<file path="src/rtl/maxpool2_ctrl.sv">
// Sequences a 2x2/stride-2 max-pool over one SRAM-resident feature map, raster order.
// Latency: 6 cycles per output window (4 reads, 1 data wait, 1 write); start and done add 1 cycle each.
// Backpressure: WRITE holds wr_en/wr_addr/wr_data and pool_win until wr_ready; nothing else stalls.
// Build option MAXPOOL2_CTRL_PERF_EN enables the busy-cycle counter on cycle_count (tied to 0 otherwise).
module maxpool2_ctrl #(
  parameter int DATA_WIDTH = 8,
  parameter int ADDR_WIDTH = 16,
  parameter int DIM_WIDTH  = 8
) (
  input  logic                    clk,
  input  logic                    rst,
  input  logic                    start,
  input  logic [ADDR_WIDTH-1:0]   cfg_in_base,
  input  logic [ADDR_WIDTH-1:0]   cfg_out_base,
  input  logic [DIM_WIDTH-1:0]    cfg_width,
  input  logic [DIM_WIDTH-1:0]    cfg_height,
  output logic                    busy,
  output logic                    done,
  output logic                    rd_en,
  output logic [ADDR_WIDTH-1:0]   rd_addr,
  input  logic [DATA_WIDTH-1:0]   rd_data,
  output logic [4*DATA_WIDTH-1:0] pool_win,
  input  logic [DATA_WIDTH-1:0]   pool_max,
  output logic                    wr_en,
  output logic [ADDR_WIDTH-1:0]   wr_addr,
  output logic [DATA_WIDTH-1:0]   wr_data,
  input  logic                    wr_ready,
  output logic [31:0]             cycle_count
);
  typedef enum logic [2:0] {IDLE, READ, WAIT, WRITE, DONE} state_t;

  localparam logic [DIM_WIDTH-1:0] DIM_ONE = DIM_WIDTH'(1);

  state_t                state;
  logic [1:0]            k;         // read index within the current window
  logic [DIM_WIDTH-1:0]  w_q;       // sampled input width
  logic [DIM_WIDTH-1:0]  ow;        // output columns
  logic [DIM_WIDTH-1:0]  oh;        // output rows
  logic [DIM_WIDTH-1:0]  r;         // current output row
  logic [DIM_WIDTH-1:0]  c;         // current output column
  logic [ADDR_WIDTH-1:0] row_base;  // in_base + 2*r*W, kept incrementally to avoid a multiplier
  logic [ADDR_WIDTH-1:0] col_off;   // 2*c
  logic [DIM_WIDTH-1:0]  start_ow;
  logic [DIM_WIDTH-1:0]  start_oh;
  logic [ADDR_WIDTH-1:0] w_ext;
  logic [ADDR_WIDTH-1:0] row_step;
  logic [ADDR_WIDTH-1:0] next_rd_addr;
  logic [1:0]            kn;
  logic                  last_col;
  logic                  last_win;

  assign start_ow = cfg_width >> 1;
  assign start_oh = cfg_height >> 1;
  assign w_ext    = ADDR_WIDTH'(w_q);
  assign row_step = w_ext << 1;
  assign last_col = (c == ow - DIM_ONE);
  assign last_win = last_col && (r == oh - DIM_ONE);
  assign wr_data  = pool_max;

  // address of read k+1 inside the current window: dy selects +W, dx selects +1
  always_comb begin
    kn           = k + 2'd1;
    next_rd_addr = row_base + col_off + ADDR_WIDTH'(kn[0]);
    if (kn[1]) next_rd_addr = next_rd_addr + w_ext;
  end

  // window sequencer: four reads, one wait for the last read data, then write the max
  always_ff @(posedge clk or posedge rst) begin
    if (rst) begin
      state    <= IDLE;
      k        <= '0;
      w_q      <= '0;
      ow       <= '0;
      oh       <= '0;
      r        <= '0;
      c        <= '0;
      row_base <= '0;
      col_off  <= '0;
      busy     <= 1'b0;
      done     <= 1'b0;
      rd_en    <= 1'b0;
      wr_en    <= 1'b0;
      rd_addr  <= '0;
      wr_addr  <= '0;
      pool_win <= '0;
    end else begin
      done <= 1'b0;
      case (state)
        IDLE: begin
          if (start) begin
            w_q      <= cfg_width;
            ow       <= start_ow;
            oh       <= start_oh;
            r        <= '0;
            c        <= '0;
            k        <= '0;
            row_base <= cfg_in_base;
            col_off  <= '0;
            wr_addr  <= cfg_out_base;
            if (start_ow == '0 || start_oh == '0) begin
              state <= DONE;
              done  <= 1'b1;
            end else begin
              state   <= READ;
              busy    <= 1'b1;
              rd_en   <= 1'b1;
              rd_addr <= cfg_in_base;
            end
          end
        end
        READ: begin
          // data for read k-1 arrives this cycle
          for (int i = 0; i < 3; i++) begin
            if (k == 2'(i + 1)) pool_win[i*DATA_WIDTH +: DATA_WIDTH] <= rd_data;
          end
          if (k == 2'd3) begin
            state <= WAIT;
            rd_en <= 1'b0;
          end else begin
            k       <= kn;
            rd_addr <= next_rd_addr;
          end
        end
        WAIT: begin
          pool_win[3*DATA_WIDTH +: DATA_WIDTH] <= rd_data;
          state <= WRITE;
          wr_en <= 1'b1;
        end
        WRITE: begin
          if (wr_ready) begin
            wr_en <= 1'b0;
            if (last_win) begin
              state <= DONE;
              busy  <= 1'b0;
              done  <= 1'b1;
            end else begin
              state   <= READ;
              k       <= '0;
              rd_en   <= 1'b1;
              wr_addr <= wr_addr + ADDR_WIDTH'(1);
              if (last_col) begin
                c        <= '0;
                r        <= r + DIM_ONE;
                col_off  <= '0;
                row_base <= row_base + row_step;
                rd_addr  <= row_base + row_step;
              end else begin
                c       <= c + DIM_ONE;
                col_off <= col_off + ADDR_WIDTH'(2);
                rd_addr <= row_base + col_off + ADDR_WIDTH'(2);
              end
            end
          end
        end
        DONE: begin
          state <= IDLE;
        end
        default: begin
          state <= IDLE;
        end
      endcase
    end
  end

`ifdef MAXPOOL2_CTRL_PERF_EN
  // busy-cycle counter: cleared by an accepted start, saturates at all-ones, holds after done
  always_ff @(posedge clk or posedge rst) begin
    if (rst) begin
      cycle_count <= '0;
    end else if (state == IDLE && start) begin
      cycle_count <= '0;
    end else if (busy && cycle_count != '1) begin
      cycle_count <= cycle_count + 32'd1;
    end
  end
`else
  assign cycle_count = 32'd0;
`endif

endmodule

</file>
<file path="config.mk">
export PLATFORM = asap7
export DESIGN_NAME = maxpool2_ctrl
export DESIGN_NICKNAME = d
export VERILOG_FILES = /design/src/rtl/maxpool2_ctrl.sv
export SDC_FILE = /design/constraint.sdc
export NUM_CORES = 1
export LEC_CHECK = 0
export CORE_MARGIN = 1.2
export CORE_UTILIZATION = 50
export CORNER = BC
export DETAILED_ROUTE_END_ITERATION = 12
export DONT_BUFFER_PORTS = 1
export HOLD_SLACK_MARGIN = 10.0
export PLACE_DENSITY = 0.68
export SETUP_SLACK_MARGIN = 10.0
export SYNTH_ARGS = -nofsm -noshare
export SYNTH_HDL_FRONTEND = slang
export SYNTH_SLANG_ARGS = --single-unit
</file>
<file path="constraint.sdc">
# times in ps, capacitances in fF
create_clock -name clk -period 624 [get_ports clk]
set_input_delay 31.2 -clock clk [delete_from_list [all_inputs] [get_ports clk]]
set_output_delay 31.2 -clock clk [all_outputs]
set_load 3 [all_outputs]
</file>
<file path="asap7_excerpts/config.mk">
# Some lines of asap7/config.mk
# The design's config.mk overrides what is set with ?=.
export DONT_USE_CELLS          = *x1p*_ASAP7* *xp*_ASAP7*
export DONT_USE_CELLS          += SDF* ICG*
export IO_PLACER_H             ?= M4
export IO_PLACER_V             ?= M5
export PLACE_DENSITY ?= 0.60
export MIN_ROUTING_LAYER       ?= M2
export MIN_CLK_ROUTING_LAYER   ?= M4
export MAX_ROUTING_LAYER       ?= M7
</file>
<file path="asap7_excerpts/tech.lef">
# Some lines of asap7/lef/asap7_tech_1x_201209.lef
LAYER M1
  TYPE ROUTING ;
  DIRECTION VERTICAL ;
  PITCH 0.036 ;
  WIDTH 0.018 ;
END M1
LAYER M2
  TYPE ROUTING ;
  DIRECTION HORIZONTAL ;
  WIDTH 0.018 ;
  PITCH 0.045 0.036 ;
END M2
LAYER M3
  TYPE ROUTING ;
  DIRECTION VERTICAL ;
  PITCH 0.036 ;
  WIDTH 0.018 ;
END M3
LAYER M4
  TYPE ROUTING ;
  DIRECTION HORIZONTAL ;
  PITCH 0.048 ;
  WIDTH 0.024 ;
END M4
LAYER M5
  TYPE ROUTING ;
  DIRECTION VERTICAL ;
  PITCH 0.048 ;
  WIDTH 0.024 ;
END M5
LAYER M6
  TYPE ROUTING ;
  DIRECTION HORIZONTAL ;
  PITCH 0.064 ;
  WIDTH 0.032 ;
END M6
LAYER M7
  TYPE ROUTING ;
  DIRECTION VERTICAL ;
  PITCH 0.064 ;
  WIDTH 0.032 ;
  TYPE ROUTING ;
  DIRECTION VERTICAL ;
END M7
# Some lines of asap7/lef/asap7sc7p5t_28_R_1x_220121a.lef
SITE asap7sc7p5t
  CLASS CORE ;
  SIZE 0.054 BY 0.270 ;
END asap7sc7p5t
</file>
<file path="asap7_excerpts/setRC.tcl">
# Some lines of asap7/setRC.tcl
# kohm/um and fF/um, for estimates until the routed wires are extracted.
set_layer_rc -layer M2 -resistance 4.62311E-02 -capacitance 1.84542E-01
set_layer_rc -layer M3 -resistance 3.63251E-02 -capacitance 1.53955E-01
set_layer_rc -layer M4 -resistance 2.03083E-02 -capacitance 1.89434E-01
set_layer_rc -layer M5 -resistance 1.93005E-02 -capacitance 1.71593E-01
set_layer_rc -layer M6 -resistance 1.18619E-02 -capacitance 1.76146E-01
set_layer_rc -layer M7 -resistance 1.25311E-02 -capacitance 1.47030E-01
set_wire_rc -signal -resistance 3.23151E-02 -capacitance 1.73323E-01
set_wire_rc -clock -resistance 5.13971E-02 -capacitance 1.44549E-01
</file>
<file path="asap7_excerpts/cells.lib">
/* An excerpt, not the whole library; the values are those that the flow read. Cells: for some kinds
   of gate, the type with the most total area after synthesis of the first run. Some cells of the
   worst setup path after layout of the first run are included. Some of that path's arcs have their
   delay table, with only the index points near the path's slews and loads. Where several tables fit
   an arc's edges, the slowest sets its delay; tables that set no delay on this path are left out.
   The other tables are samples, cut to their first index points. All files have the units and
   conditions of the first. Everything else is left out. */
/* asap7/lib/NLDM/asap7sc7p5t_INVBUF_RVT_FF_nldm_220122.lib.gz */
library (asap7sc7p5t_INVBUF_RVT_FF_nldm_211120) {
  delay_model : table_lookup;
  capacitive_load_unit (1,ff);
  leakage_power_unit : "1pW";
  time_unit : "1ps";
  voltage_unit : "1V";
  nom_temperature : 0;
  nom_voltage : 0.77;
  operating_conditions (PVT_0P77V_0C) {
    process : 1;
    temperature : 0;
    voltage : 0.77;
  }
  lu_table_template (delay_template_7x7_x1) {
    variable_1 : input_net_transition;
    variable_2 : total_output_net_capacitance;
  }
  cell (BUFx2_ASAP7_75t_R) {
    area : 0.0729;
    leakage_power () {
      value : 86.9786;
    }
    pin (Y) {
      direction : output;
      function : "A";
    }
    pin (A) {
      direction : input;
      capacitance : 0.577042;
    }
  }
  cell (INVx1_ASAP7_75t_R) {
    area : 0.04374;
    pin (Y) {
      direction : output;
      function : "!A";
      timing () {
        related_pin : "A";
        timing_sense : negative_unate;
        timing_type : combinational;
        cell_rise (delay_template_7x7_x1) {
          index_1 ("5, 10, 20, 40, 80");
          index_2 ("1.44, 2.88");
          values ( \
            "7.10554, 10.9386", \
            "8.77241, 12.5882", \
            "11.5546, 16.0743", \
            "15.3862, 21.4407", \
            "20.7902, 28.861" \
          );
        }
      }
    }
    pin (A) {
      direction : input;
      capacitance : 0.683716;
    }
  }
}
/* asap7/lib/NLDM/asap7sc7p5t_OA_RVT_FF_nldm_211120.lib.gz */
library (asap7sc7p5t_OA_RVT_FF_nldm_211120) {
  cell (OA21x2_ASAP7_75t_R) {
    area : 0.10206;
    leakage_power () {
      value : 118.393;
    }
    pin (Y) {
      direction : output;
      function : "(A1 * B) + (A2 * B)";
    }
    pin (A1) {
      direction : input;
      capacitance : 0.618357;
    }
    pin (A2) {
      direction : input;
      capacitance : 0.64849;
    }
    pin (B) {
      direction : input;
      capacitance : 0.636321;
    }
  }
}
/* asap7/lib/NLDM/asap7sc7p5t_SIMPLE_RVT_FF_nldm_211120.lib.gz */
library (asap7sc7p5t_SIMPLE_RVT_FF_nldm_250407) {
  lu_table_template (delay_template_7x7) {
    variable_1 : input_net_transition;
    variable_2 : total_output_net_capacitance;
  }
  cell (AND5x1_ASAP7_75t_R) {
    area : 0.11664;
    pin (Y) {
      direction : output;
      function : "(A * B * C * D * E)";
      timing () {
        related_pin : "D";
        timing_sense : positive_unate;
        timing_type : combinational;
        cell_rise (delay_template_7x7) {
          index_1 ("5, 10, 20");
          index_2 ("5.76, 11.52");
          values ( \
            "42.9185, 58.836", \
            "43.6827, 59.6158", \
            "45.0067, 60.9195" \
          );
        }
      }
    }
    pin (A) {
      direction : input;
      capacitance : 0.565781;
    }
    pin (B) {
      direction : input;
      capacitance : 0.521039;
    }
    pin (C) {
      direction : input;
      capacitance : 0.519626;
    }
    pin (D) {
      direction : input;
      capacitance : 0.519304;
    }
    pin (E) {
      direction : input;
      capacitance : 0.560405;
    }
  }
  cell (MAJx2_ASAP7_75t_R) {
    area : 0.13122;
    pin (Y) {
      direction : output;
      function : "(A * B) + (A * C) + (B * C)";
      timing () {
        related_pin : "C";
        timing_sense : positive_unate;
        timing_type : combinational;
        when : "(!A * B)";
        cell_fall (delay_template_7x7) {
          index_1 ("5, 10, 20, 40");
          index_2 ("1.44, 2.88");
          values ( \
            "19.4787, 22.0238", \
            "20.8327, 23.3755", \
            "23.2751, 25.8125", \
            "27.2151, 29.8201" \
          );
        }
      }
    }
    pin (A) {
      direction : input;
      capacitance : 0.660089;
    }
    pin (B) {
      direction : input;
      capacitance : 1.2507;
    }
    pin (C) {
      direction : input;
      capacitance : 1.07706;
    }
  }
  cell (NOR2x1_ASAP7_75t_R) {
    area : 0.08748;
    pin (Y) {
      direction : output;
      function : "(!A * !B)";
      timing () {
        related_pin : "B";
        timing_sense : negative_unate;
        timing_type : combinational;
        cell_rise (delay_template_7x7) {
          index_1 ("40, 80, 160");
          index_2 ("1.44, 2.88");
          values ( \
            "15.1058, 20.9371", \
            "19.3293, 27.0275", \
            "24.9336, 34.8863" \
          );
        }
      }
    }
    pin (A) {
      direction : input;
      capacitance : 1.08944;
    }
    pin (B) {
      direction : input;
      capacitance : 1.10419;
    }
  }
  cell (OR3x1_ASAP7_75t_R) {
    area : 0.08748;
    pin (Y) {
      direction : output;
      function : "(A) + (B) + (C)";
      timing () {
        related_pin : "B";
        timing_sense : positive_unate;
        timing_type : combinational;
        cell_rise (delay_template_7x7) {
          index_1 ("10, 20, 40");
          index_2 ("0.72, 1.44");
          values ( \
            "11.9354, 14.0183", \
            "14.0867, 16.209", \
            "16.8454, 18.9615" \
          );
        }
      }
    }
    pin (A) {
      direction : input;
      capacitance : 0.653695;
    }
    pin (B) {
      direction : input;
      capacitance : 0.613187;
    }
    pin (C) {
      direction : input;
      capacitance : 0.646268;
    }
  }
  cell (XNOR2x2_ASAP7_75t_R) {
    area : 0.16038;
    cell_leakage_power : 154.365;
    leakage_power () {
      value : 154.365;
    }
    pin (Y) {
      direction : output;
      function : "(A * B) + (!A * !B)";
    }
    pin (A) {
      direction : input;
      capacitance : 1.08224;
    }
    pin (B) {
      direction : input;
      capacitance : 1.01434;
    }
  }
  cell (XOR2x2_ASAP7_75t_R) {
    area : 0.16038;
    pin (Y) {
      direction : output;
      function : "(A * !B) + (!A * B)";
      timing () {
        related_pin : "B";
        timing_sense : non_unate;
        timing_type : combinational;
        cell_rise (delay_template_7x7) {
          index_1 ("10, 20, 40");
          index_2 ("1.44, 2.88");
          values ( \
            "25.3921, 28.0178", \
            "28.3523, 30.9757", \
            "32.7811, 35.3928" \
          );
        }
      }
    }
    pin (A) {
      direction : input;
      capacitance : 0.995826;
    }
    pin (B) {
      direction : input;
      capacitance : 1.08174;
    }
  }
}
/* asap7/lib/NLDM/asap7sc7p5t_SEQ_RVT_FF_nldm_220123.lib */
library (asap7sc7p5t_SEQ_RVT_FF_nldm_220123) {
  power_lut_template (passive_power_template_7x1) {
    variable_1 : input_transition_time;
  }
  cell (DFFASRHQNx1_ASAP7_75t_R) {
    area : 0.37908;
    leakage_power () {
      value : 190.671;
    }
    pin (QN) {
      direction : output;
      function : "IQN";
    }
    pin (CLK) {
      direction : input;
      capacitance : 0.503152;
      internal_power () {
        when : "(!D * !RESETN * !SETN * !QN)";
        rise_power (passive_power_template_7x1) {
          index_1 ("5, 10");
          values ( \
            "0.3345, 0.32966" \
          );
        }
      }
    }
    pin (D) {
      direction : input;
      capacitance : 0.623429;
    }
    pin (RESETN) {
      direction : input;
      capacitance : 0.802909;
    }
    pin (SETN) {
      direction : input;
      capacitance : 1.16446;
    }
    ff (IQN,IQNN) {
      clear : "!SETN";
      clocked_on : "CLK";
      next_state : "!D";
      preset : "!RESETN";
    }
  }
}
</file>
# Word level (Yosys, flattened, before mapping)
# Index checks and enable logic that the tools add are counted.
# Widths: inputs -> output; s select.
dict set report totals {
  regBits 143
  input_bits 68
  out_inout_bits 108
}
dict set report op_classes {
  n_addsub 12
  eq_ne 16
  mux 58
  n_reduce_logical 20
}
# cell count
set op_table {}
lappend op_table {{$mux 16} 18}
lappend op_table {{$pmux 16 s2} 3}
lappend op_table {{$mux 8} 7}
lappend op_table {{$pmux 16 s3} 1}
lappend op_table {{$add 16x2->16 const B} 2}
lappend op_table {{$pmux 8 s2} 2}
lappend op_table {{$add 16x1->16} 1}
lappend op_table {{$add 16x1->16 const B} 1}
lappend op_table {{$add 16x16->16} 1}
lappend op_table {{$add 16x8->16} 1}
lappend op_table {{$add 16x9->16} 1}
lappend op_table {{$add 8x1->8 const B} 2}
lappend op_table {{$eq 8x8->1} 2}
lappend op_table {{$logic_not 8->1} 2}
lappend op_table {{$ne 2x2->1 const B} 8}
lappend op_table {{$sub 7x1->8 const B} 2}
lappend op_table {{$mux 3} 5}
lappend op_table {{$reduce_and 5->1} 3}
lappend op_table {{$mux 1} 12}
lappend op_table {{$pmux 3 s4} 1}
lappend op_table {{$reduce_and 6->1} 2}
lappend op_table {{$reduce_and 2->1} 5}
lappend op_table {{$mux 2} 4}
lappend op_table {{$eq 3x2->1 const B} 2}
lappend op_table {{other kinds (14)} 18}

# Logic depth before layout (Yosys ltp)
# Gate-level depths: netlist of the first run.
dict set report depth {
  depth_word 6
  depth_mapped 21
  mapped_depth_nobuf 19
}

# Least setup slack after synthesis of the first run
# Ideal clock, no wire load.
dict set report synth_timing {
  path_type {register to register}
  from {register w_q[1]}
  to {register rd_addr[15]}
  setup_ps 14.7
  arrival_ps 450.3
  required_ps 609.3
  path_slack_ps 159.0
  path_stages_with_launch 21
  n_path_buf 1
  synth_period_minus_slack_ps 465.0
  path_cell_list {DFFASRHQNx1 INVx1 FAx1 INVx1 FAx1 MAJx2 MAJx2 MAJx2 MAJx2 INVx1 FAx1 OR3x1 OR3x1 BUFx2 OR3x1 XOR2x2 OA21x2 AND5x1 OR3x1 AO21x1 AO21x1}
}
dict set report synth_between {
  elab_chain_len 5
  elab_cells_between_ends 8
}
# item line
set synth_rtl {}
lappend synth_rtl {{from (decl)} 36} ;# logic [DIM_WIDTH-1:0] w_q;
lappend synth_rtl {{from (signal assigned)} 91} ;# w_q <= cfg_width;
lappend synth_rtl {{$add 16x9->16} 146} ;# rd_addr <= row_base + row_step;
lappend synth_rtl {{$mux 16} 141} ;# if (last_col) begin
lappend synth_rtl {{$mux 16} 132} ;# if (last_win) begin
lappend synth_rtl {{$mux 16} 130} ;# if (wr_ready) begin
lappend synth_rtl {{$pmux 16 s3 *} 88} ;# case (state)
lappend synth_rtl {{to (signal assigned)} 107} ;# rd_addr <= cfg_in_base;
lappend synth_rtl {{to (signal assigned)} 146}
lappend synth_rtl {{to (signal assigned)} 150} ;# rd_addr <= row_base + col_off + ADDR_WIDTH'(2);
lappend synth_rtl {{to (decl)} 20} ;# output logic [ADDR_WIDTH-1:0] rd_addr,
# Every way passes the cells marked *; elsewhere a longest branch is shown, timed or not. The select of a mux whose other input is x is not followed.
# A chain may end at the register's enable or synchronous reset.

# Worst setup path in the final report of the first run
dict set report layout_timing {
  from {register row_base[1]}
  to {register rd_addr[15]}
}
dict set report layout_between {
  elab_chain_len 6
  elab_cells_between_ends 11
}
# item line
set layout_rtl {}
lappend layout_rtl {{from (decl)} 41} ;# logic [ADDR_WIDTH-1:0] row_base;
lappend layout_rtl {{from (signal assigned)} 97} ;# row_base <= cfg_in_base;
lappend layout_rtl {{from (signal assigned)} 145} ;# row_base <= row_base + row_step;
lappend layout_rtl {{$add 16x16->16} {63, 150}}
lappend layout_rtl {{$add 16x1->16 or $add 16x2->16 (tied branches)} {63, 150}}
lappend layout_rtl {{$add 16x8->16 or $mux 16 (tied branches)} {64, 141}}
lappend layout_rtl {{$mux 16, on equally long branches} {64, 132}}
lappend layout_rtl {{$mux 16, on equally long branches} {116, 130}}
lappend layout_rtl {{$pmux 16 s3 *} 88}
lappend layout_rtl {{to (signal assigned)} 107}
lappend layout_rtl {{to (signal assigned)} 121} ;# rd_addr <= next_rd_addr;
lappend layout_rtl {{to (signal assigned)} 146}
# Marked as above.

# The excerpt's cells in the synthesized netlist of the first run
# cell_type count area_um2
set synth_cell_usage {}
lappend synth_cell_usage {DFFASRHQNx1 135 51.176}
lappend synth_cell_usage {XNOR2x2 65 10.425}
lappend synth_cell_usage {OA21x2 91 9.287}
lappend synth_cell_usage {BUFx2 105 7.654}
lappend synth_cell_usage {INVx1 129 5.642}
lappend synth_cell_usage {XOR2x2 31 4.972}
lappend synth_cell_usage {OR3x1 46 4.024}
lappend synth_cell_usage {NOR2x1 39 3.412}
lappend synth_cell_usage {MAJx2 14 1.837}
lappend synth_cell_usage {AND5x1 5 0.583}
lappend synth_cell_usage {{other types (34)} 495 52.415}
lappend synth_cell_usage {{all cells} 1155 151.428}

# Slew, load and delay along the final worst setup path of the first run
# With extracted wires. A load is pins plus wire; the timer also models wire resistance, so a delay can differ from the table's value at that load.
dict set report layout_launch {
  path_type {register to register}
  launch_clk_at_ps 62.6
}
# cell_type pins edges wire_delay_in_ps in_slew_ps fanout load_cap_fF cell_delay_ps
set layout_path_arcs {}
lappend layout_path_arcs {DFFASRHQNx1 CLK->QN rise->fall 0.0 12.2 10 10.97 71.7}
lappend layout_path_arcs {NOR2x1 B->Y fall->rise 1.8 68.8 1 1.92 20.5}
lappend layout_path_arcs {FAx1 CI->CON rise->fall 0.2 27.4 1 0.72 16.8}
lappend layout_path_arcs {INVx1 A->Y fall->rise 0.0 22.9 1 1.85 13.4}
lappend layout_path_arcs {FAx1 CI->CON rise->fall 0.2 17.0 2 1.91 19.5}
lappend layout_path_arcs {MAJx2 C->Y fall->fall 0.1 29.8 1 1.34 25.0}
lappend layout_path_arcs {MAJx2 C->Y fall->fall 0.1 10.1 2 2.60 22.8}
lappend layout_path_arcs {MAJx2 C->Y fall->fall 0.2 13.8 1 1.16 21.3}
lappend layout_path_arcs {MAJx2 C->Y fall->fall 0.1 10.0 1 0.79 19.7}
lappend layout_path_arcs {INVx1 A->Y fall->rise 0.1 8.6 1 1.83 9.3}
lappend layout_path_arcs {FAx1 CI->CON rise->fall 0.1 13.4 4 3.39 24.5}
lappend layout_path_arcs {OR3x1 C->Y fall->fall 0.2 44.8 4 3.47 33.8}
lappend layout_path_arcs {OR3x1 C->Y fall->fall 0.4 23.5 8 8.29 42.2}
lappend layout_path_arcs {OR3x1 C->Y fall->fall 1.9 48.6 3 2.58 31.8}
lappend layout_path_arcs {XOR2x2 B->Y fall->rise 0.2 19.1 2 1.34 27.9}
lappend layout_path_arcs {OA21x2 A2->Y rise->rise 0.1 8.9 3 2.66 18.4}
lappend layout_path_arcs {AND5x1 D->Y rise->rise 0.2 13.5 1 0.69 30.1}
lappend layout_path_arcs {OR3x1 B->Y rise->rise 0.1 12.0 1 0.72 12.3}
lappend layout_path_arcs {AO21x1 A2->Y rise->rise 0.1 6.9 1 0.68 12.8}
lappend layout_path_arcs {AO21x1 B->Y rise->rise 0.0 8.9 1 0.72 11.5}
dict set report layout_capture {
  arrival_ps 554.0
  required_ps 672.3
  path_slack_ps 118.3
}

==> impl_metrics.json, run 1 <==
{
  "status": "completed",
  "overflow": 0,
  "grt_usage_pct": 11.0,
  "yosysTopAreaCell": "DFFASRHQNx1",
  "cts_max_level": 4,
  "r2r_start": "row_base[1]$_DFFE_PP0P_",
  "drt-initial-drc-count": 291,
  "yosys-top-cells-count": "135 x DFFASRHQNx1, 129 x INVx1, 105 x BUFx2",
  "start_kind": "register",
  "routed_wl_um": 3580,
  "r2r_cells": 19,
  "grt_max_degree": 74,
  "syn_avg_cell_area_um2": 0.131,
  "dp_slack_ps": 127,
  "grt_pass1_wl_um": 5520,
  "cts_num_sinks": 135,
  "slew_viol_final": 0,
  "rsz0062_at_grt": "no",
  "path_class": "reg2reg",
  "drc_errors": 0,
  "setup_violations": 0,
  "yosysTopAreaCellShare_pct": 33.8,
  "dieArea_um2": 392,
  "cts_tree": "done",
  "r2r_end": "rd_addr[15]$_DFFE_PP0P_",
  "ff2ff_setup_slack_ps": 118,
  "tns_ps": 0,
  "holdCritPathClass": "in2async",
  "dp_hpwl_um": 2470,
  "cts_setup_buffers": 0,
  "end_kind": "register",
  "cts.reportedPaths.clkPinSlew_ps": 13,
  "slowest_delay_ps": 72,
  "cellPowerDensity_nw_per_um2": 18200,
  "fin_nets": 1540,
  "clock.fmax_mhz": 1980,
  "clk_latency_ps": 66,
  "skew_ps": 5.88,
  "routed_wire_length_per_instance_um": 2.23,
  "syn-cell-area_um2": 151,
  "maxCapViolCount": 0,
  "yosysMostFrequentCell": "DFFASRHQNx1",
  "cp-startpoint": "row_base[1]$_DFFE_PP0P_",
  "seq_area_frac_synth_pct": 33.8,
  "diodes": 0,
  "grt_pass1_vias": 10869,
  "leakage_nw": 96.5,
  "relSlewSlack_pct": 20.9,
  "io_pins": 176,
  "ir_worst_vdd_mv": 5.21,
  "hold_viol": 0,
  "cp_cell_sequence": "NOR2x1 -> FAx1 -> INVx1 -> FAx1 -> MAJx2 -> MAJx2 -> MAJx2 -> MAJx2 -> INVx1 -> FAx1 -> OR3x1 -> OR3x1 -> OR3x1 -> XOR2x2 -> OA21x2 -> AND5x1 -> OR3x1 -> AO21x1 -> AO21x1",
  "tightest_slew_ps": 253,
  "cts_buffers": 17,
  "synthesis.instances": 1155,
  "syn_to_final_growth_pct": 17.1,
  "synth_flop_cell": "DFFASRHQNx1",
  "clk_path_buf_depth": 2,
  "initial_core_util_pct": 51.4,
  "via_per_inst": 7.43,
  "die_x_um": 19.8,
  "netlist_top_cells_area": "DFFASRHQNx1 34%, XNOR2x2 6.9%, OA21x2 6.1%",
  "core_area_um2": 295,
  "post_cts_resized": 0,
  "cpMaxStageDelayCell": "DFFASRHQNx1",
  "holdBufCountCts": 228,
  "synth_seq_cells": 135,
  "vias": 11917,
  "row_count": 63,
  "arrival_ps": 554,
  "layout-drive-gt1-share_pct": 39.6,
  "gp_congestion": 0.573,
  "crit_fanout": 10,
  "power_mw": 3.22,
  "min_period_ps": 506,
  "ant_nets": 0,
  "die_h_um": 19.8,
  "fin_crit_sh_pct": 81.0,
  "cp.required_ps": 672,
  "clockRootBuffer": "BUFx4",
  "crit_end": "rd_addr[15]$_DFFE_PP0P_",
  "ys_types": 44,
  "synth_warnings": 1,
  "port_buffers": 0,
  "setup_ws_ps": 118,
  "dr.pass1.iters": 4,
  "synthArstFlopShare_pct": 100
}
routing by layer:
metal  routed length (µm)  up-vias  track usage (%)  share of wire (%)
M1                      -     4349                -                  -
M2                   1270     6559             25.5                 35
M3                   1720      868             22.1                 48
M4                    445      133             2.87                 12
M5                    140        8             3.16                3.9
M6                      0        0           0.0638                  0
M7                      0        -                0                  0
worst max-delay path: cells and delay by family, from the launching register on:
family / cells / cell delay [ps]
simple gates: 6 / 171
buf+inv: 2 / 23
fa+ha+maj: 7 / 150
flops: 1 / 72
compound gates: 3 / 43
xor+xnor: 1 / 28
report_power, final:
part	internal, mW	switching (mW)	total (mW)
combinational	1.12	1.04	2.17
sequential	0.525	0.192	0.716
clock	0.180	0.160	0.340
worst min path at each step:
| stage | to | from |
|---|---|---|
| after CTS | state[0]$_DFFE_PP0P_ | start |
| after global routing | row_base[14]$_DFFE_PP0P_ | cfg_in_base[14] |
| after floorplan | row_base[11]$_DFFE_PP0P_ | cfg_in_base[11] |
| after detailed placement | row_base[12]$_DFFE_PP0P_ | cfg_in_base[12] |
| after global placement | row_base[11]$_DFFE_PP0P_ | cfg_in_base[11] |
| final | c[0]$_DFFE_PP0P_ | rst |
kinds of logic (layout without fill, tap and decap cells):
family                   count (synthesis)  in the layout  share of synthesized area [%]
buffers and inverters                  238            396                           9.09
flip-flops                             135            135                           33.8
XOR/XNOR                                99             99                           10.5
AND/OR/NAND/NOR                        336            336                           20.4
adder cells (fa/ha/maj)                 21             21                           2.16
AO/OA/AOI/OAI                          324            324                           24.0
other                                    2            167                         0.0578
layout make-up:
class / count / area [µm²]
clock buffers: 19 / 3.67
well taps: 126 / 3.67
inverters: 129 / 5.67
multi-input cells: 780 / 86.4
fillers: 1576 / 118
repair buffers: 235 / 17.3
flip-flops and latches: 135 / 51.2
tie cells: 167 / 7.30
clock inverters: 13 / 2.17
layout by cell type, fill, tap and decap left out, types with 16 or more instances in the layout:
cell,instances
DFFASRHQNx1,135
AO32x1,19
AND4x1,16
INVx1,128
OAI21x1,38
XOR2x2,31
NAND2x1,72
AO21x1,87
OA21x2,91
TIEHIx1,135
OR3x1,46
TIELOx1,32
OR2x2,44
AND2x2,35
BUFx10,16
BUFx2,230
AND3x1,46
XNOR2x2,65
AOI21x1,18
NOR2x1,39
state kept, by name, summed over array words and instances, names as in the netlist:
| signal | cells |
|---|---|
| busy | 1 |
| wr_en | 1 |
| wr_addr | 16 |
| pool_win | 32 |
| oh | 7 |
| r | 8 |
| c | 8 |
| done | 1 |
| col_off | 15 |
| w_q | 8 |
| k | 2 |
| row_base | 16 |
| rd_en | 1 |
| rd_addr | 16 |
| state | 3 |
through the flow:
step	hold slack (ps)	std cells	area [µm²]	util, %
2_1_floorplan	33.6	1320	159	-
3_3_place_gp	35.0	1343	155	52.5
3_5_place_dp	34.4	1343	155	52.5
4_1_cts	10.3	1603	177	60.1
5_1_grt	10.1	1604	177	60.1
6_report	8.70	1604	177	60.1
No activity file was read; power rests on OpenSTA's default activity.
==> run 2, diff against run 1 <==
PLACE_DENSITY = 0.7   (was 0.68)
clock period = 420 ps   (was 624 ps; I/O delays follow)
==> impl_metrics.json, run 2 (synthesis results as in run 1) <==
{
  "p_comb_share_pct": 70.2,
  "via_per_inst": 7.28,
  "final_area_um2": 185,
  "fin_crit_sh_pct": 101,
  "grt_pass1_vias": 11144,
  "p_int_mw": 2.91,
  "ir_worst_vdd_mv": 8.74,
  "cts.reportedPaths.clkPinSlew_ps": 12,
  "grt_usage_pct": 11.1,
  "rsz0062_at_grt": "yes",
  "final_cell_mix": "287 x BUFx2, 135 x DFFASRHQNx1, 135 x TIEHIx1, 126 x INVx1, 91 x OA21x2",
  "clock.fmax_mhz": 2360,
  "largest_register_ffs": 32,
  "power.share.clock_pct": 9.9,
  "layout-drive-gt1-share_pct": 43.8,
  "diodes": 0,
  "end_kind": "register",
  "initial_core_util_pct": 51.4,
  "holdCritPathClass": "in2reg",
  "hold_viol": 0,
  "layout.cells.non_filler": 1707,
  "die_h_um": 19.8,
  "maxCapViolCount": 0,
  "tns_ps": -3.98,
  "start_kind": "register",
  "grt_pass1_wl_um": 5650,
  "clockRootBuffer": "BUFx4",
  "cts_max_level": 4,
  "routed_wl_um": 3590,
  "routed_wire_length_per_instance_um": 2.10,
  "port_buffers": 0,
  "vias": 12433,
  "cp.required_ps": 468,
  "skew_ps": 4.92,
  "violations": "negative setup slack",
  "cts_buffers": 17,
  "swShare_pct": 42.0,
  "place_area_um2": 158,
  "seq_area_um2": 51.2,
  "relSlewSlack_pct": 20.9,
  "path_class": "reg2reg",
  "clk_latency_ps": 64,
  "arrival_ps": 472,
  "dieArea_um2": 392,
  "final_common_cell": "BUFx2",
  "fin_nets": 1644,
  "syn_to_final_growth_pct": 22.4,
  "ant_nets": 0,
  "die_x_um": 19.8,
  "slew_viol_final": 0,
  "setup_ws_ps": -3.98,
  "dp_slack_ps": -9.16,
  "multi_input_area_um2": 86.5,
  "holdWs_ps": 12.9,
  "tightest_slew_ps": 253,
  "dr.pass1.iters": 4,
  "status": "complete, but fails checks",
  "leakage_nw": 103,
  "io_pins": 176,
  "power_mw": 5.03,
  "seq_power_share_pct": 19.9,
  "min_period_ps": 424,
  "core_area_um2": 295,
  "dp_hpwl_um": 2550,
  "drt-initial-drc-count": 424,
  "grt_max_degree": 64,
  "cts_tree": "done",
  "cellPowerDensity_nw_per_um2": 27100,
  "overflow": 0,
  "setup_violations": 1,
  "final_util_pct": 62.9,
  "power.switching_mw": 2.11,
  "gp_congestion": 0.574,
  "row_count": 63,
  "post-place-cells": 1381,
  "largest_register": "pool_win",
  "nFillCells": 1487,
  "cts_num_sinks": 135,
  "drc_errors": 0,
  "crit_fanout": 3,
  "clk_path_buf_depth": 2
}
==> run 2: changes by cell type in the layout (fill, tap and decap cells not counted), moves of 3 or more <==
| cell | before | now |
|---|---|---|
| BUFx3 | 5 | 49 |
| INVx4 | 4 | 1 |
| BUFx2 | 230 | 287 |
| BUFx6f | 1 | 4 |
==> run 2: final cells by class <==
type | instances | area share, %
multi-input cells | 780 | 46.6
flip-flops and latches | 135 | 27.6
repair buffers | 339 | 13.9
tie cells | 167 | 3.94
inverters | 129 | 3.07
clock buffers | 20 | 2.11
well taps | 126 | 1.98
clock inverters | 11 | 0.786
==> run 2: worst paths after layout <==
kind                                          from                       to  slack, ps  depth (start not counted)
max reg2reg                row_base[1]$_DFFE_PP0P_  rd_addr[15]$_DFFE_PP0P_         -4                         19
min in group asynchronous                      rst        oh[1]$_DFFE_PP0P_         22                          6
max in group asynchronous                      rst   wr_addr[2]$_DFFE_PP0P_        305                          6
min reg2reg                      wr_en$_DFFE_PP0P_        wr_en$_DFFE_PP0P_         39                          1
min                               cfg_out_base[11]  wr_addr[11]$_DFFE_PP0P_         13                          5
max                        row_base[1]$_DFFE_PP0P_  rd_addr[15]$_DFFE_PP0P_         -4                         19
==> run 2: timing repair <==
action	in CTS	in global routing
endpoints found under the setup margin	7	7
setup buffers	8	1
resized for setup	3	1
hold endpoints to repair	166	1
cloned	0	0
hold buffers	285	1
pin swaps	15	6
==> run 2: per-layer routing <==
| metal | up-vias | routed length [µm] | GRT usage (%) |
|---|---|---|---|
| M1 | 4553 | - | - |
| M2 | 6827 | 1280 | 26.7 |
| M3 | 922 | 1740 | 22.2 |
| M4 | 127 | 449 | 2.55 |
| M5 | 4 | 117 | 2.54 |
| M6 | 0 | 0 | 0.0319 |
| M7 | - | 0 | 0 |
==> run 2: power groups by stage <==
stage	Clock [mW]	Combinational (mW)	Sequential, mW
4_1_cts	0.502	3.48	0.998
6_report	0.498	3.53	1.00
3_5_place_dp	0	3.14	1.01
5_1_grt	0.520	3.66	1.02
2_1_floorplan	0	2.90	0.945
3_3_place_gp	0	3.11	1.00
==> run 2: worst max-delay path: stages (launching register included) <==
cell and delay (ps):
DFFASRHQNx1 48, NOR2x1 14, FAx1 15, INVx1 14, FAx1 18, MAJx2 25, MAJx2 22, MAJx2 21
MAJx2 20, INVx2 7, FAx1 16, OR3x1 28, OR3x1 24, OR3x1 26, XOR2x2 27, OA21x2 18
AND5x1 26, OR3x1 12, AO21x1 13, AO21x1 12
==> run 3, diff against run 2 <==
SETUP_SLACK_MARGIN = 5.0   (was 10.0)
==> impl_metrics.json, run 3 (synthesis results as in run 1) <==
{
  "start_kind": "register",
  "largest_register": "pool_win",
  "via_per_inst": 7.18,
  "tns_ps": -3.25,
  "cts_max_level": 4,
  "final_common_cell": "BUFx2",
  "crit_family": "adder cells",
  "final_area_um2": 185,
  "routed_wire_length_per_instance_um": 2.11,
  "syn_to_final_growth_pct": 22.4,
  "dr.pass1.iters": 4,
  "final_util_pct": 62.8,
  "cts_num_sinks": 135,
  "drt-initial-drc-count": 258,
  "ant_nets": 0,
  "drc_errors": 0,
  "overflow": 0,
  "cpMaxStageDelayCell": "DFFASRHQNx1",
  "arrival_ps": 472,
  "slowest_delay_ps": 48,
  "row_count": 63,
  "grt_pass1_wl_um": 5590,
  "clock.fmax_mhz": 2360,
  "setup_violations": 1,
  "worst-path-buf-inv": 2,
  "diodes": 0,
  "clockRootBuffer": "BUFx4",
  "cts_buffers": 17,
  "layout.cells.non_filler": 1710,
  "initial_core_util_pct": 51.4,
  "clk_path_buf_depth": 2,
  "dp_hpwl_um": 2510,
  "fin_crit_sh_pct": 101,
  "dieArea_um2": 392,
  "holdCritPathClass": "in2reg",
  "min_period_ps": 423,
  "maxCapViolCount": 0,
  "leakage_nw": 103,
  "routed_wl_um": 3610,
  "power_mw": 4.99,
  "setup_ws_ps": -3.25,
  "ir_worst_vdd_mv": 8.98,
  "io_pins": 176,
  "port_buffers": 0,
  "grt_usage_pct": 11.1,
  "clk_latency_ps": 65,
  "status": "complete, but fails checks",
  "grt_max_degree": 54,
  "grt_pass1_vias": 11000,
  "die_h_um": 19.8,
  "core_area_um2": 295,
  "slew_viol_final": 0,
  "place_area_um2": 158,
  "skew_ps": 4.89,
  "largest_register_ffs": 32,
  "cp.required_ps": 469,
  "cp_cell_sequence": "NOR2x1 -> FAx1 -> INVx1 -> FAx1 -> MAJx2 -> MAJx2 -> MAJx2 -> MAJx2 -> INVx2 -> FAx1 -> OR3x1 -> OR3x1 -> OR3x1 -> XOR2x2 -> OA21x2 -> AND5x1 -> OR3x1 -> AO21x1 -> AO21x1",
  "fin_nets": 1646,
  "cts.reportedPaths.clkPinSlew_ps": 13,
  "dp_slack_ps": -3.34,
  "post-place-cells": 1384,
  "cts_tree": "done",
  "relSlewSlack_pct": 56.5,
  "layout-drive-gt1-share_pct": 43.9,
  "die_x_um": 19.8,
  "path_class": "reg2reg",
  "hold_viol": 0,
  "violations": "negative setup slack",
  "tightest_slew_ps": 139,
  "end_kind": "register",
  "vias": 12285,
  "gp_congestion": 0.575,
  "cellPowerDensity_nw_per_um2": 26900,
  "final_cell_mix": "293 x BUFx2, 135 x DFFASRHQNx1, 135 x TIEHIx1, 126 x INVx1, 91 x OA21x2",
  "crit_fanout": 3,
  "rsz0062_at_grt": "yes",
  "holdWs_ps": 12.3
}
-- run 3: area by class of cell --
cell class	count	area, µm²
clock buffers	21	3.92
well taps	126	3.67
fillers	1489	110
flip-flops and latches	135	51.2
tie cells	167	7.30
repair buffers	341	25.8
multi-input cells	780	86.5
clock inverters	11	1.30
inverters	129	5.70
-- run 3: path summary, 6_finish.rpt --
kind	to	slack (ps)	from	cells past startpoint
setup / recovery	rd_addr[15]$_DFFE_PP0P_	-3	row_base[1]$_DFFE_PP0P_	19
hold / removal	row_base[6]$_DFFE_PP0P_	12	cfg_in_base[6]	6
setup reg to reg	rd_addr[15]$_DFFE_PP0P_	-3	row_base[1]$_DFFE_PP0P_	19
hold reg to reg	rd_addr[9]$_DFFE_PP0P_	40	rd_addr[9]$_DFFE_PP0P_	1
max in group asynchronous	row_base[9]$_DFFE_PP0P_	361	rst	5
min in group asynchronous	pool_win[22]$_DFFE_PP0P_	14	rst	5
-- run 3: report_power, final --
part | internal, mW | switching, mW
logic | 1.83 | 1.66
clock network | 0.277 | 0.224
registers | 0.779 | 0.217
total | 2.89 | 2.10
-- run 3: worst register-to-register path: cells and delay by family, from the launching register on --
kind | cells | stage delay, ps
fa+ha+maj | 7 | 138
simple gates | 6 | 134
flops | 1 | 48
compound gates | 3 | 43
xor+xnor | 1 | 27
buf+inv | 2 | 20
-- run 3: layer usage --
layer | GRT usage, % | wire length (µm)
M2 | 26.0 | 1260
M3 | 22.4 | 1770
M4 | 3.04 | 482
M5 | 2.48 | 100
M6 | 0 | 0
M7 | 0 | 0
-- run 3: what timing repair did --
| action | in CTS | in global routing |
|---|---|---|
| pin swaps | 10 | 5 |
| setup endpoints to repair | 6 | 5 |
| cloned | 0 | 0 |
| resized for setup | 2 | 1 |
| setup buffers | 3 | 0 |
| hold buffers | 284 | 7 |
| endpoints found under the hold margin | 145 | 7 |
